### src/rtl/rtc_bus_snoop_pkg.sv
// Shared types and constants for the RTC I2C bus snooper.
package rtc_bus_snoop_pkg;

  typedef enum logic [2:0] {
    IDLE,
    ADDR,
    ADDR_ACK,
    DATA,
    DATA_ACK,
    WAIT_STOP
  } state_t;

  // Only these bits of each RTC register carry time digits.
  localparam logic [7:0] SEC_MASK = 8'h7F;
  localparam logic [7:0] MIN_MASK = 8'h7F;
  localparam logic [7:0] HR_MASK  = 8'h3F;

  // Largest legal BCD value of each field.
  localparam logic [7:0] SEC_MAX = 8'h59;
  localparam logic [7:0] MIN_MAX = 8'h59;
  localparam logic [7:0] HR_MAX  = 8'h23;

  // True when both nibbles are decimal digits and the value is within limit.
  function automatic logic bcd_ok(input logic [7:0] v, input logic [7:0] max);
    return (v[7:4] <= 4'd9) && (v[3:0] <= 4'd9) && (v <= max);
  endfunction

endpackage

### src/rtl/rtc_bus_snoop_bus_sync_edge.sv
// Synchronizes the asynchronous I2C lines and flags SCL rise, START and STOP.
module bus_sync_edge #(
  parameter int unsigned SYNC_STAGES = 2
) (
  input  logic clk,
  input  logic rst,
  input  logic scl,
  input  logic sda,
  output logic sda_s,
  output logic scl_rise,
  output logic start_det,
  output logic stop_det
);

  logic [SYNC_STAGES-1:0] scl_pipe;
  logic [SYNC_STAGES-1:0] sda_pipe;
  logic                   scl_q;
  logic                   sda_q;
  logic                   scl_s;

  // Synchronizer chains plus one history sample for edge detection; idle bus is high.
  always_ff @(posedge clk) begin
    if (rst) begin
      scl_pipe <= '1;
      sda_pipe <= '1;
      scl_q    <= 1'b1;
      sda_q    <= 1'b1;
    end else begin
      scl_pipe[0] <= scl;
      sda_pipe[0] <= sda;
      for (int unsigned i = 1; i < SYNC_STAGES; i++) begin
        scl_pipe[i] <= scl_pipe[i-1];
        sda_pipe[i] <= sda_pipe[i-1];
      end
      scl_q <= scl_s;
      sda_q <= sda_s;
    end
  end

  assign scl_s = scl_pipe[SYNC_STAGES-1];
  assign sda_s = sda_pipe[SYNC_STAGES-1];

  // START/STOP need SCL steady high across both samples, so an SDA change
  // landing on the same sample as an SCL edge is treated as a data edge.
  assign scl_rise  = scl_s & ~scl_q;
  assign start_det = scl_s & scl_q &  sda_q & ~sda_s;
  assign stop_det  = scl_s & scl_q & ~sda_q &  sda_s;

endmodule

### src/rtl/rtc_bus_snoop.sv
// Passive I2C monitor: captures the RTC sec/min/hr burst read and publishes
// a validated BCD snapshot with a one-cycle update strobe.
module rtc_bus_snoop
  import rtc_bus_snoop_pkg::*;
#(
  parameter logic [6:0]  DEV_ADDR    = 7'h68,
  parameter int unsigned N_BYTES     = 3,
  parameter int unsigned SYNC_STAGES = 2
) (
  input  logic               clk,
  input  logic               rst,
  input  logic               scl,
  input  logic               sda,
  output logic [7:0]         Seconds,
  output logic [7:0]         Minutes,
  output logic [7:0]         Hours,
  output logic [N_BYTES-1:0] Acknowledge,
  output logic               time_upd,
  output logic               frame_err
);

  localparam int unsigned IDX_W = $clog2(N_BYTES + 1);

  state_t             state;
  state_t             state_nxt;
  logic               sda_s;
  logic               scl_rise;
  logic               start_det;
  logic               stop_det;
  logic [7:0]         shift;
  logic [7:0]         byte_val;
  logic [2:0]         bit_cnt;
  logic [IDX_W-1:0]   idx;
  logic [7:0]         shadow [N_BYTES];
  logic [N_BYTES-1:0] ack_shadow;
  logic               shift_en;
  logic               data_done;
  logic               ack_take;
  logic               addr_nack;
  logic               frame_full;
  logic               frame_ok;

  bus_sync_edge #(
    .SYNC_STAGES(SYNC_STAGES)
  ) u_sync (
    .clk      (clk),
    .rst      (rst),
    .scl      (scl),
    .sda      (sda),
    .sda_s    (sda_s),
    .scl_rise (scl_rise),
    .start_det(start_det),
    .stop_det (stop_det)
  );

  assign byte_val   = {shift[6:0], sda_s};
  assign frame_full = (idx == IDX_W'(N_BYTES));
  assign frame_ok   = bcd_ok(shadow[0] & SEC_MASK, SEC_MAX)
                   && bcd_ok(shadow[1] & MIN_MASK, MIN_MAX)
                   && bcd_ok(shadow[2] & HR_MASK,  HR_MAX);

  // State register.
  always_ff @(posedge clk) begin
    if (rst) state <= IDLE;
    else     state <= state_nxt;
  end

  // Next-state: START/STOP override everything, otherwise advance on SCL rise.
  always_comb begin
    state_nxt = state;
    if (start_det) begin
      state_nxt = ADDR;
    end else if (stop_det) begin
      state_nxt = IDLE;
    end else if (scl_rise) begin
      unique case (state)
        ADDR:
          if (bit_cnt == 3'd7)
            state_nxt = (byte_val == {DEV_ADDR, 1'b1}) ? ADDR_ACK : WAIT_STOP;
        ADDR_ACK:
          state_nxt = sda_s ? WAIT_STOP : DATA;
        DATA:
          if (bit_cnt == 3'd7) state_nxt = DATA_ACK;
        DATA_ACK:
          state_nxt = (idx == IDX_W'(N_BYTES - 1)) ? WAIT_STOP : DATA;
        default: state_nxt = state;
      endcase
    end
  end

  // Per-state datapath controls for the current SCL rise.
  always_comb begin
    shift_en  = 1'b0;
    data_done = 1'b0;
    ack_take  = 1'b0;
    addr_nack = 1'b0;
    if (scl_rise) begin
      unique case (state)
        ADDR:     shift_en  = 1'b1;
        DATA: begin
          shift_en  = 1'b1;
          data_done = (bit_cnt == 3'd7);
        end
        ADDR_ACK: addr_nack = sda_s;
        DATA_ACK: ack_take  = 1'b1;
        default: ;
      endcase
    end
  end

  // Shift/count/shadow capture and the commit-on-STOP validator.
  always_ff @(posedge clk) begin
    if (rst) begin
      shift       <= '0;
      bit_cnt     <= '0;
      idx         <= '0;
      ack_shadow  <= '0;
      for (int unsigned i = 0; i < N_BYTES; i++) shadow[i] <= '0;
      Seconds     <= '0;
      Minutes     <= '0;
      Hours       <= '0;
      Acknowledge <= '0;
      time_upd    <= 1'b0;
      frame_err   <= 1'b0;
    end else begin
      time_upd <= 1'b0;
      if (start_det || stop_det) begin
        shift   <= '0;
        bit_cnt <= '0;
        idx     <= '0;
      end else begin
        if (shift_en) begin
          shift   <= byte_val;
          bit_cnt <= bit_cnt + 3'd1;
        end
        if (data_done) shadow[idx] <= byte_val;
        if (ack_take) begin
          ack_shadow[idx] <= sda_s;
          idx             <= idx + 1'b1;
        end
      end
      if (addr_nack) frame_err <= 1'b1;
      if (stop_det && frame_full) begin
        if (frame_ok) begin
          Seconds     <= shadow[0] & SEC_MASK;
          Minutes     <= shadow[1] & MIN_MASK;
          Hours       <= shadow[2] & HR_MASK;
          Acknowledge <= ack_shadow;
          time_upd    <= 1'b1;
          frame_err   <= 1'b0;
        end else begin
          frame_err <= 1'b1;
        end
      end
    end
  end

endmodule

### config.mk
export PLATFORM = ihp-sg13g2
export DESIGN_NAME = rtc_bus_snoop
export DESIGN_NICKNAME = d
export VERILOG_FILES = /design/src/rtl/rtc_bus_snoop_pkg.sv /design/src/rtl/rtc_bus_snoop_bus_sync_edge.sv /design/src/rtl/rtc_bus_snoop.sv
export SDC_FILE = /design/constraint.sdc
export NUM_CORES = 1
export LEC_CHECK = 0
export ABC_AREA = 1
export BUFFER_PORTS_ARGS = -buffer_cell sg13g2_buf_4
export CORE_ASPECT_RATIO = 1.5
export CORE_UTILIZATION = 41
export DETAILED_ROUTE_END_ITERATION = 7
export HOLD_SLACK_MARGIN = 0.06
export PLACE_DENSITY = 0.65
export SLEW_MARGIN = 20
export SYNTH_ARGS = -nofsm -noshare
export SYNTH_HDL_FRONTEND = slang
export SYNTH_SLANG_ARGS = --single-unit
### constraint.sdc
create_clock -name clk -period 1.6 [get_ports clk]
set_input_delay 0.32 -clock clk [delete_from_list [all_inputs] [get_ports clk]]
set_output_delay 0.32 -clock clk [all_outputs]
set_load 0.1 [all_outputs]
==> summary.txt, run 1 <==
Outcome
  – Outcome: complete, but fails checks
  – Failing checks: fanout limit

Global routing
  – Global Route Usage Sum: 0.05913
  – Antenna violations before repair: 0
  – Vias in the first global route: 2484
  – Pin count of the biggest net entering global routing: 17
  – First-pass GRT wire length: 14.90 mm
  – Grt total ovfl: 0

Clock network
  – Clock transition at path regs: 0.03 ns
  – Clock sink count: 69
  – Root Driver: buf_8
  – CTS Hold Bufs: 0
  – H-tree depth: 4
  – Clock buffers created by TritonCTS: 17
  – Worst skew pair latency: 0.30 ns
  – CTS tree: built
  – Post-cts sizing count: 0
  – CTS Buffer Depth: 2
  – Post-CTS Setup Bufs: 0

Cells and area
  – Nets@finish: 474
  – Fill count: 752
  – Layout cell share with drive strength beyond 1: 0.1106
  – Area growth syn-to-layout: 31.12%
  – Number of diodes: 0

STA
  – Fin Setup TNS: 0 ns
  – Fin crit share: 0.8625
  – Max Clock Freq: 724.6 MHz
  – Skew final: 0.009602 ns
  – Relative slew slack: 0.8878
  – Final hold vios: 0
  – Post-route minimum period: 1.380 ns
  – Final-report setup violation count: 0
  – Post-route setup slack: 0.2200 ns
  – Fin. max-slew vios: 0
  – Worst hold margin: 0.1879 ns
  – RSZ-0062 raised after global routing: false
  – Slew @ Worst Pin: 0.2812 ns
  – Max-fanout violation count: 1

Detailed routing
  – DRT iter0 DRCs: 132
  – Top Layer Used: Metal4
  – # DRC: 0
  – Via density: 5.067
  – Routed Wire Length: 9.219 mm
  – Avg WL per Cell: 19.25 um
  – DR vias: 2427
  – First-pass iteration count of the detailed router: 5
  – Wl on Metal2: 5.441 mm
  – Final ANT Viol Nets: 0
  – Metal3 wire length: 3.496 mm
  – DR WL Metal4: 280 um

Critical path
  – Setup CP Type: register to register
  – Critical Path Fanout Max: 8
  – Required time of the critical path: 1.77 ns
  – Critical Path Start Type: register
  – Setup crit end kind: register
  – CP Data Arrival Time: 1.55 ns
  – Worst R2R Path Depth: 8

Synthesis
  – Synth top area cells: dfrbpq_1 60%, nand2_1 9.3%, nand3_1 8.2%
  – Netlist cell types: 22
  – Yosys top cell by area: dfrbpq_1
  – Seq/Total Area, Yosys: 0.6014
  – Cell count after synthesis: 345
  – Top cells by count, synth: 72 x nand2_1, 69 x dfrbpq_1, 51 x nand3_1
  – Count leader, synth: nand2_1
  – FF+latch count, synth: 69
  – Yosys warns: 1
  – Main flop type after synthesis: dfrbpq_1
  – Post-synth top area share: 0.6014
  – Synth Cell Area: 5621 um^2
  – Mean Syn Cell Area: 16.29 um^2

Power and ir drop
  – Switch share: 0.1490
  – VDD IR max: 6.572 mV
  – Clock share of power: 0.467
  – Leak pwr: 410.6 nW
  – Combinational share of power: 0.019
  – Reg power frac: 0.514
  – Internal Power: 0.003859 W
  – Switching pwr: 0.0006758 W
  – Pwr Density: 615.3 nW/um^2

Die
  – Die area: 23300 um^2
  – Die Ht: 178.4 um
  – Die Wd: 130.6 um
  – # Taps: 0
  – I/O pin total: 33
  – Num rows: 37
  – Placeable core area: 13290 um^2
  – Initial Util: 0.4229

Min path
  – Worst hold path class: input port to register
  – Hold depth: 2

Job
  – Total of max-cap violations: 0

Place
  – Placer Congestion: 0.4660
  – Port bufs: 28
  – Dpl ws: 0.2444 ns
  – Detailed Place HPWL: 7.073 mm
metrics by stage:
step / std cells / cell area, um^2 / power [W] / util
2_1_floorplan: 416 / 6136 / 0.002421 / -
3_3_place_gp: 451 / 6561 / 0.002435 / 0.4936
3_5_place_dp: 451 / 6561 / 0.002435 / 0.4936
4_1_cts: 479 / 7370 / 0.004568 / 0.5545
5_1_grt: 479 / 7370 / 0.004660 / 0.5545
6_report: 479 / 7370 / 0.004535 / 0.5545
power by group through the flow:
stage / logic (W) / registers (W) / clock network [W]
floorplan: 0.0000694 / 0.00235 / 0
global placement: 0.0000828 / 0.00235 / 0
detailed placement: 0.0000829 / 0.00235 / 0
CTS: 0.0000834 / 0.00233 / 0.00215
global route: 0.0000972 / 0.00233 / 0.00223
finish: 0.0000857 / 0.00233 / 0.00212
state kept, by name (all words and copies together), names as in the netlist, 2 cells and up:
signal,cells
Minutes,7
Acknowledge,3
shadow,20
idx,2
shift,7
Hours,6
ack_shadow,3
Seconds,7
state,3
u_sync.scl_pipe,2
bit_cnt,3
u_sync.sda_pipe,2
worst max-delay path, cell delays in order (launching register included):
cell and delay (ns):
dfrbpq_1 0.25, nand4_1 0.22, nor2_1 0.14, nand2b_1 0.11
nor2_2 0.08, buf_2 0.13, buf_1 0.17, nand3_1 0.11
nand2_1 0.06
kinds of logic (layout without fill, tap and decap cells):
family / Yosys count / in the layout / share of synthesized area
and+or+nand+nor: 190 / 190 / 0.2750
DFF: 69 / 69 / 0.6014
buffers and inverters: 43 / 106 / 0.05455
AOI/OAI and AO/OA: 41 / 41 / 0.06649
other: 2 / 73 / 0.002582
area by class of cell:
type / instances / area, um^2 / area share
repair buffers: 54 / 596.9 / 0.08099
multi-input cells: 231 / 1920 / 0.2605
tie cells: 73 / 529.8 / 0.07189
clock buffers: 17 / 749.3 / 0.1017
clock inverters: 11 / 59.88 / 0.008124
inverters: 24 / 134.3 / 0.01822
flip-flops and latches: 69 / 3380 / 0.4586
per-layer routing:
metal,up-vias,track usage
Metal3,41,0.08115
Metal2,1021,0.1681
Metal4,0,0
Metal5,-,0
Metal1,1365,-
final timing paths:
check | start | to | slack, ns
worst min-delay path | sda | u_sync.sda_pipe[0]$_SDFF_PP1_ | 0.19
worst max register to register | u_sync.sda_pipe[1]$_SDFF_PP1_ | Hours[2]$_SDFFE_PP0P_ | 0.22
worst max-delay path | u_sync.sda_pipe[1]$_SDFF_PP1_ | Hours[2]$_SDFFE_PP0P_ | 0.22
worst min register to register | u_sync.scl_pipe[0]$_SDFF_PP1_ | u_sync.scl_pipe[1]$_SDFF_PP1_ | 0.26
cell usage in the layout, fill, tap and decap left out, types with 7 or more instances in the layout:
| cell | n |
|---|---|
| inv_1 | 33 |
| nor2b_1 | 7 |
| nand2_1 | 72 |
| nand3_1 | 51 |
| a21oi_1 | 14 |
| nor3_1 | 13 |
| nor2_1 | 34 |
| o21ai_1 | 26 |
| buf_1 | 25 |
| buf_4 | 28 |
| buf_16 | 16 |
| tiehi | 69 |
| dfrbpq_1 | 69 |
Note: power is estimated with default switching activity, not from simulation.
==> run 2, diff against run 1 <==
--- a/config.mk
+++ b/config.mk
@@ -10,7 +10,8 @@
 export CORE_ASPECT_RATIO = 1.5
 export CORE_UTILIZATION = 41
 export DETAILED_ROUTE_END_ITERATION = 7
-export HOLD_SLACK_MARGIN = 0.06
+export HOLD_SLACK_MARGIN = 0.1
+export MAX_ROUTING_LAYER = Metal4
 export PLACE_DENSITY = 0.65
 export SLEW_MARGIN = 20
 export SYNTH_ARGS = -nofsm -noshare
==> run 2 against run 1 <==
Compared with the run above: the flow still finishes with violations (fanout limit); utilization unchanged; combinational power barely moved; first-iteration DRC count decreased by 8.3%; maximum frequency decreased by 0.55%; clock power hardly changed; setup slack got worse by 0.0076 ns; critical path depth stayed put; sequential power hardly changed; count of clock-buffer cells in the layout unchanged; worst hold slack hardly changed; non-clock buffer count is the same; sequential share of layout area unchanged; largest cell class unchanged.
==> summary.txt, run 2 (synthesis results as in run 1) <==
STA
  – Max Clock Freq: 720.7 MHz
  – RSZ-0062 raised after global routing: false
  – Skew final: 0.01095 ns
  – Post-route minimum period: 1.388 ns
  – Worst hold margin: 0.1879 ns
  – Fin. max-slew vios: 0
  – Max-fanout violation count: 1
  – Final-report setup violation count: 0
  – Final hold vios: 0
  – Relative slew slack: 0.8885
  – Fin crit share: 0.8673
  – Slew @ Worst Pin: 0.2796 ns
  – Fin Setup TNS: 0 ns

Cells and area
  – Nets@finish: 474
  – Layout cell share with drive strength beyond 1: 0.1106
  – Top reg by flops: shadow
  – Area growth syn-to-layout: 31.12%
  – Final Util: 0.5545
  – Most common cell after layout, fill and taps aside: nand2_1
  – Fill count: 752
  – Number of flip-flops in the largest register: 20
  – Finished Layout Cells: 479
  – Number of diodes: 0
  – Most frequent cells in the layout: 72 x nand2_1, 69 x dfrbpq_1, 69 x tiehi

Place
  – Detailed Place HPWL: 7.073 mm
  – Placer Congestion: 0.5739
  – Port bufs: 28
  – Placed Instances: 451

Die
  – # Taps: 0
  – I/O pin total: 33
  – Num rows: 37
  – Initial Util: 0.4229
  – Die Ht: 178.4 um
  – Die Wd: 130.6 um
  – Placeable core area: 13290 um^2
  – Die area: 23300 um^2

Power and ir drop
  – Leak pwr: 410.6 nW
  – VDD IR max: 6.569 mV
  – Pwr Density: 615.8 nW/um^2

Clock network
  – Worst skew pair latency: 0.30 ns
  – Root Driver: buf_8
  – CTS tree: built
  – Post-CTS Setup Bufs: 0
  – Clock buffers created by TritonCTS: 17
  – Clock sink count: 69
  – Clock transition at path regs: 0.03 ns
  – Post-cts sizing count: 0
  – CTS Hold Bufs: 0
  – H-tree depth: 4
  – CTS Buffer Depth: 2

Detailed routing
  – Final ANT Viol Nets: 0
  – Avg WL per Cell: 19.15 um
  – First-pass iteration count of the detailed router: 4
  – # DRC: 0
  – Via density: 5.104
  – DRT iter0 DRCs: 121
  – DR vias: 2445
  – Routed Wire Length: 9.173 mm

Critical path
  – Critical Path Fanout Max: 8
  – Cell at the slowest stage of the critical path: dfrbpq_1
  – Worst path max stage delay: 0.25 ns
  – CP Data Arrival Time: 1.56 ns
  – R2R setup slack: 0.21 ns
  – Buf+Inv Stages, Crit Path: 2
  – Critical Path Start Type: register
  – CP startpoint: u_sync.sda_pipe[1]$_SDFF_PP1_
  – Critical-path cell list: nand4_1 > nor2_1 > nand2b_1 > nor2_2 > buf_2 > buf_1 > nand3_1 > nand2_1
  – CP delay by family, top: simple AND/OR/NAND/NOR gates
  – Setup CP Type: register to register
  – Setup crit end kind: register
  – Required time of the critical path: 1.77 ns
  – Worst r2r src: u_sync.sda_pipe[1]$_SDFF_PP1_

Outcome
  – Outcome: complete, but fails checks
  – Failing checks: fanout limit

Min path
  – Hold path startpoint: sda
  – Worst hold path class: input port to register

Global routing
  – First-pass GRT wire length: 14.92 mm
  – Global Route Usage Sum: 0.08280
  – Antenna violations before repair: 0
  – Pin count of the biggest net entering global routing: 17
  – Vias in the first global route: 2503
  – Grt total ovfl: 0

Job
  – Total of max-cap violations: 0
## run 2: cell counts in the layout (fill, tap and decap cells not counted)
Identical to the previous run, type by type.
## run 2: metal layers
| layer | GRT usage | up-vias | routed length (um) |
|---|---|---|---|
| Metal5 | - | - | 0 |
| Metal4 | 0 | 0 | 355 |
| Metal3 | 0.08055 | 44 | 3483 |
| Metal2 | 0.1687 | 1038 | 5334 |
| Metal1 | - | 1363 | - |
## run 2: power breakdown
group | internal, W | switching (W) | total (W)
Sequential | 0.00233 | 0.00000343 | 0.00233
Clock | 0.00151 | 0.000606 | 0.00212
Combinational | 0.0000162 | 0.0000692 | 0.0000854
## run 2: worst paths after layout
path	cells after the start	endpoint
max reg2reg	8	Hours[2]$_SDFFE_PP0P_
min	2	u_sync.sda_pipe[0]$_SDFF_PP1_
max	8	Hours[2]$_SDFFE_PP0P_
min reg2reg	1	u_sync.scl_pipe[1]$_SDFF_PP1_
## run 2: cell type report
cell class / count / area [um^2] / area share
clock inverter: 11 / 59.88 / 0.008124
inverter: 24 / 134.3 / 0.01822
clock buffer: 17 / 749.3 / 0.1017
sequential: 69 / 3380 / 0.4586
tie: 73 / 529.8 / 0.07189
timing repair buffer: 54 / 596.9 / 0.08099
multi-input combinational: 231 / 1920 / 0.2605
## run 2: per-stage QoR
stage | total power, W | cell area [um^2] | setup slack, ns
6_report | 0.004538 | 7370 | 0.2124
5_1_grt | 0.004660 | 7370 | 0.1038
4_1_cts | 0.004568 | 7370 | 0.2260
3_5_place_dp | 0.002435 | 6561 | 0.2444
3_3_place_gp | 0.002435 | 6561 | 0.3341
2_1_floorplan | 0.002421 | 6136 | 0.5444
## run 2: worst reg2reg max path: stages, from the launching register on
cell and delay [ns]:
dfrbpq_1 0.25, nand4_1 0.23, nor2_1 0.14, nand2b_1 0.11
nor2_2 0.08, buf_2 0.13, buf_1 0.17, nand3_1 0.11
nand2_1 0.06
==> run 3, diff against run 2 <==
==> constraint.sdc (replaced) <==
create_clock -name clk -period 1.6 [get_ports clk]
set_input_delay 0.16 -clock clk [delete_from_list [all_inputs] [get_ports clk]]
set_output_delay 0.16 -clock clk [all_outputs]
set_load 0.1 [all_outputs]
==> run 3 against run 2 <==
Compared with the run above: the run still ends with fanout limit unresolved; routed wire length rose by 0.50%; via count rose by 1.2%; setup slack improved by 0.055 ns; die area did not move; cell count rose by 0.42%; utilization rose by 0.31 points; critical path type unchanged; critical endpoint unchanged; largest power group unchanged.
==> summary.txt, run 3 (synthesis results as in run 1) <==
Outcome
  – Outcome: complete, but fails checks
  – Failing checks: fanout limit

Global routing
  – Vias in the first global route: 2547
  – Antenna violations before repair: 0
  – Pin count of the biggest net entering global routing: 17
  – Grt total ovfl: 0
  – First-pass GRT wire length: 15.15 mm
  – Global Route Usage Sum: 0.08476

STA
  – Max Clock Freq: 750.2 MHz
  – Relative slew slack: 0.8621
  – Final-report setup violation count: 0
  – RSZ-0062 raised after global routing: false
  – Final hold vios: 0
  – Fin Setup TNS: 0 ns
  – Fin crit share: 0.8331
  – Skew final: 0.005327 ns
  – Slew @ Worst Pin: 0.3458 ns
  – Fin. max-slew vios: 0
  – Max-fanout violation count: 1
  – Post-route minimum period: 1.333 ns

Clock network
  – Clock transition at path regs: 0.03 ns
  – Worst skew pair latency: 0.29 ns
  – CTS Buffer Depth: 2
  – Clock buffers created by TritonCTS: 17
  – Root Driver: buf_8
  – H-tree depth: 4
  – CTS tree: built
  – Clock sink count: 69
  – Post-cts sizing count: 0

Critical path
  – Required time of the critical path: 1.78 ns
  – Worst reg2reg path endpoint: Hours[2]$_SDFFE_PP0P_
  – Setup crit end kind: register
  – Worst r2r src: u_sync.sda_pipe[1]$_SDFF_PP1_
  – CP startpoint: u_sync.sda_pipe[1]$_SDFF_PP1_
  – Worst R2R Path Depth: 8
  – R2R setup slack: 0.27 ns
  – Critical Path Start Type: register
  – CP Data Arrival Time: 1.51 ns
  – Setup CP Type: register to register
  – Critical Path Fanout Max: 8

Detailed routing
  – First-pass iteration count of the detailed router: 4
  – Routed Wire Length: 9.219 mm
  – DR vias: 2474
  – # DRC: 0
  – Via density: 5.143
  – Final ANT Viol Nets: 0
  – Avg WL per Cell: 19.17 um
  – DRT iter0 DRCs: 142

Power and ir drop
  – Internal Power: 0.003862 W
  – Pwr Density: 613.0 nW/um^2
  – Switching pwr: 0.0006808 W
  – Combinational share of power: 0.020
  – Reg power frac: 0.513
  – VDD IR max: 7.421 mV
  – Clock share of power: 0.467
  – Leak pwr: 413.3 nW
  – Switch share: 0.1498

Cells and area
  – Final Util: 0.5576
  – Number of diodes: 0
  – Most frequent cells in the layout: 72 x nand2_1, 69 x dfrbpq_1, 69 x tiehi
  – Area growth syn-to-layout: 31.86%
  – Number of flip-flops in the largest register: 20
  – Nets@finish: 476
  – Top reg by flops: shadow
  – Layout cell share with drive strength beyond 1: 0.1102
  – Most common cell after layout, fill and taps aside: nand2_1

Min path
  – Worst hold path class: register to register
  – Hold worst-path end: u_sync.sda_pipe[1]$_SDFF_PP1_
  – Hold depth: 1
  – Hold path startpoint: u_sync.sda_pipe[0]$_SDFF_PP1_

Die
  – Die Ht: 178.4 um
  – Initial Util: 0.4229
  – Placeable core area: 13290 um^2
  – I/O pin total: 33
  – Die Wd: 130.6 um
  – # Taps: 0
  – Num rows: 37
  – Die area: 23300 um^2

Place
  – Detailed Place HPWL: 7.168 mm
  – Port bufs: 28
  – Placer Congestion: 0.5723

Job
  – Total of max-cap violations: 0
## run 3: how the worst max path moves through the flow
stage / endpoint / cells past startpoint
after floorplan: Acknowledge[0]$_SDFFE_PP0P_ / 8
after global placement: Minutes[5]$_SDFFE_PP0P_ / 8
after detailed placement: Hours[2]$_SDFFE_PP0P_ / 8
after CTS: Hours[2]$_SDFFE_PP0P_ / 8
after global routing: Seconds[6]$_SDFFE_PP0P_ / 8
final: Hours[2]$_SDFFE_PP0P_ / 8
## run 3: layout make-up
| class | count | area [um^2] |
|---|---|---|
| Clock inverter | 11 | 59.88 |
| Sequential cell | 69 | 3380 |
| Clock buffer | 17 | 749.3 |
| Fill cell | 729 | 5880 |
| Inverter | 24 | 134.3 |
| Multi-Input combinational cell | 231 | 1920 |
| Tie cell | 73 | 529.8 |
| Timing Repair Buffer | 56 | 638.7 |
## run 3: metal layers
layer | track usage | wire [um]
Metal2 | 0.1712 | 5507
Metal3 | 0.08355 | 3477
Metal4 | 0 | 234
Metal5 | - | 0
## run 3: through the flow
stage	instance area (um^2)	cells	setup WS (ns)	hold slack [ns]	total power, W
floorplan	6136	416	0.5444	0.2526	0.002421
global placement	6554	450	0.3371	0.2544	0.002435
detailed placement	6554	450	0.2644	0.2550	0.002434
CTS	7412	481	0.2564	0.2612	0.004576
global route	7412	481	0.1454	0.2628	0.004663
finish	7412	481	0.2671	0.2607	0.004544
## run 3: repair_timing
| action | in CTS | in global routing |
|---|---|---|
| setup buffers | 0 | 0 |
| hold buffers | 3 | 0 |
| hold endpoints to repair | 5 | 0 |
## run 3: power by group through the flow
stage	Clock, W	Sequential, W	Combinational, W
after floorplan	0	0.00235	0.0000694
after global placement	0	0.00235	0.0000825
after detailed placement	0	0.00235	0.0000822
after CTS	0.00216	0.00233	0.0000870
after global routing	0.00223	0.00233	0.000102
final	0.00212	0.00233	0.0000897
## run 3: critical path: stages, from the launching register on
cell and delay, ns:
dfrbpq_1 0.24, nand4_1 0.20, nor2_1 0.13, nand2b_1 0.11, nor2_2 0.08, buf_2 0.13
buf_1 0.17, nand3_1 0.11, nand2_1 0.05
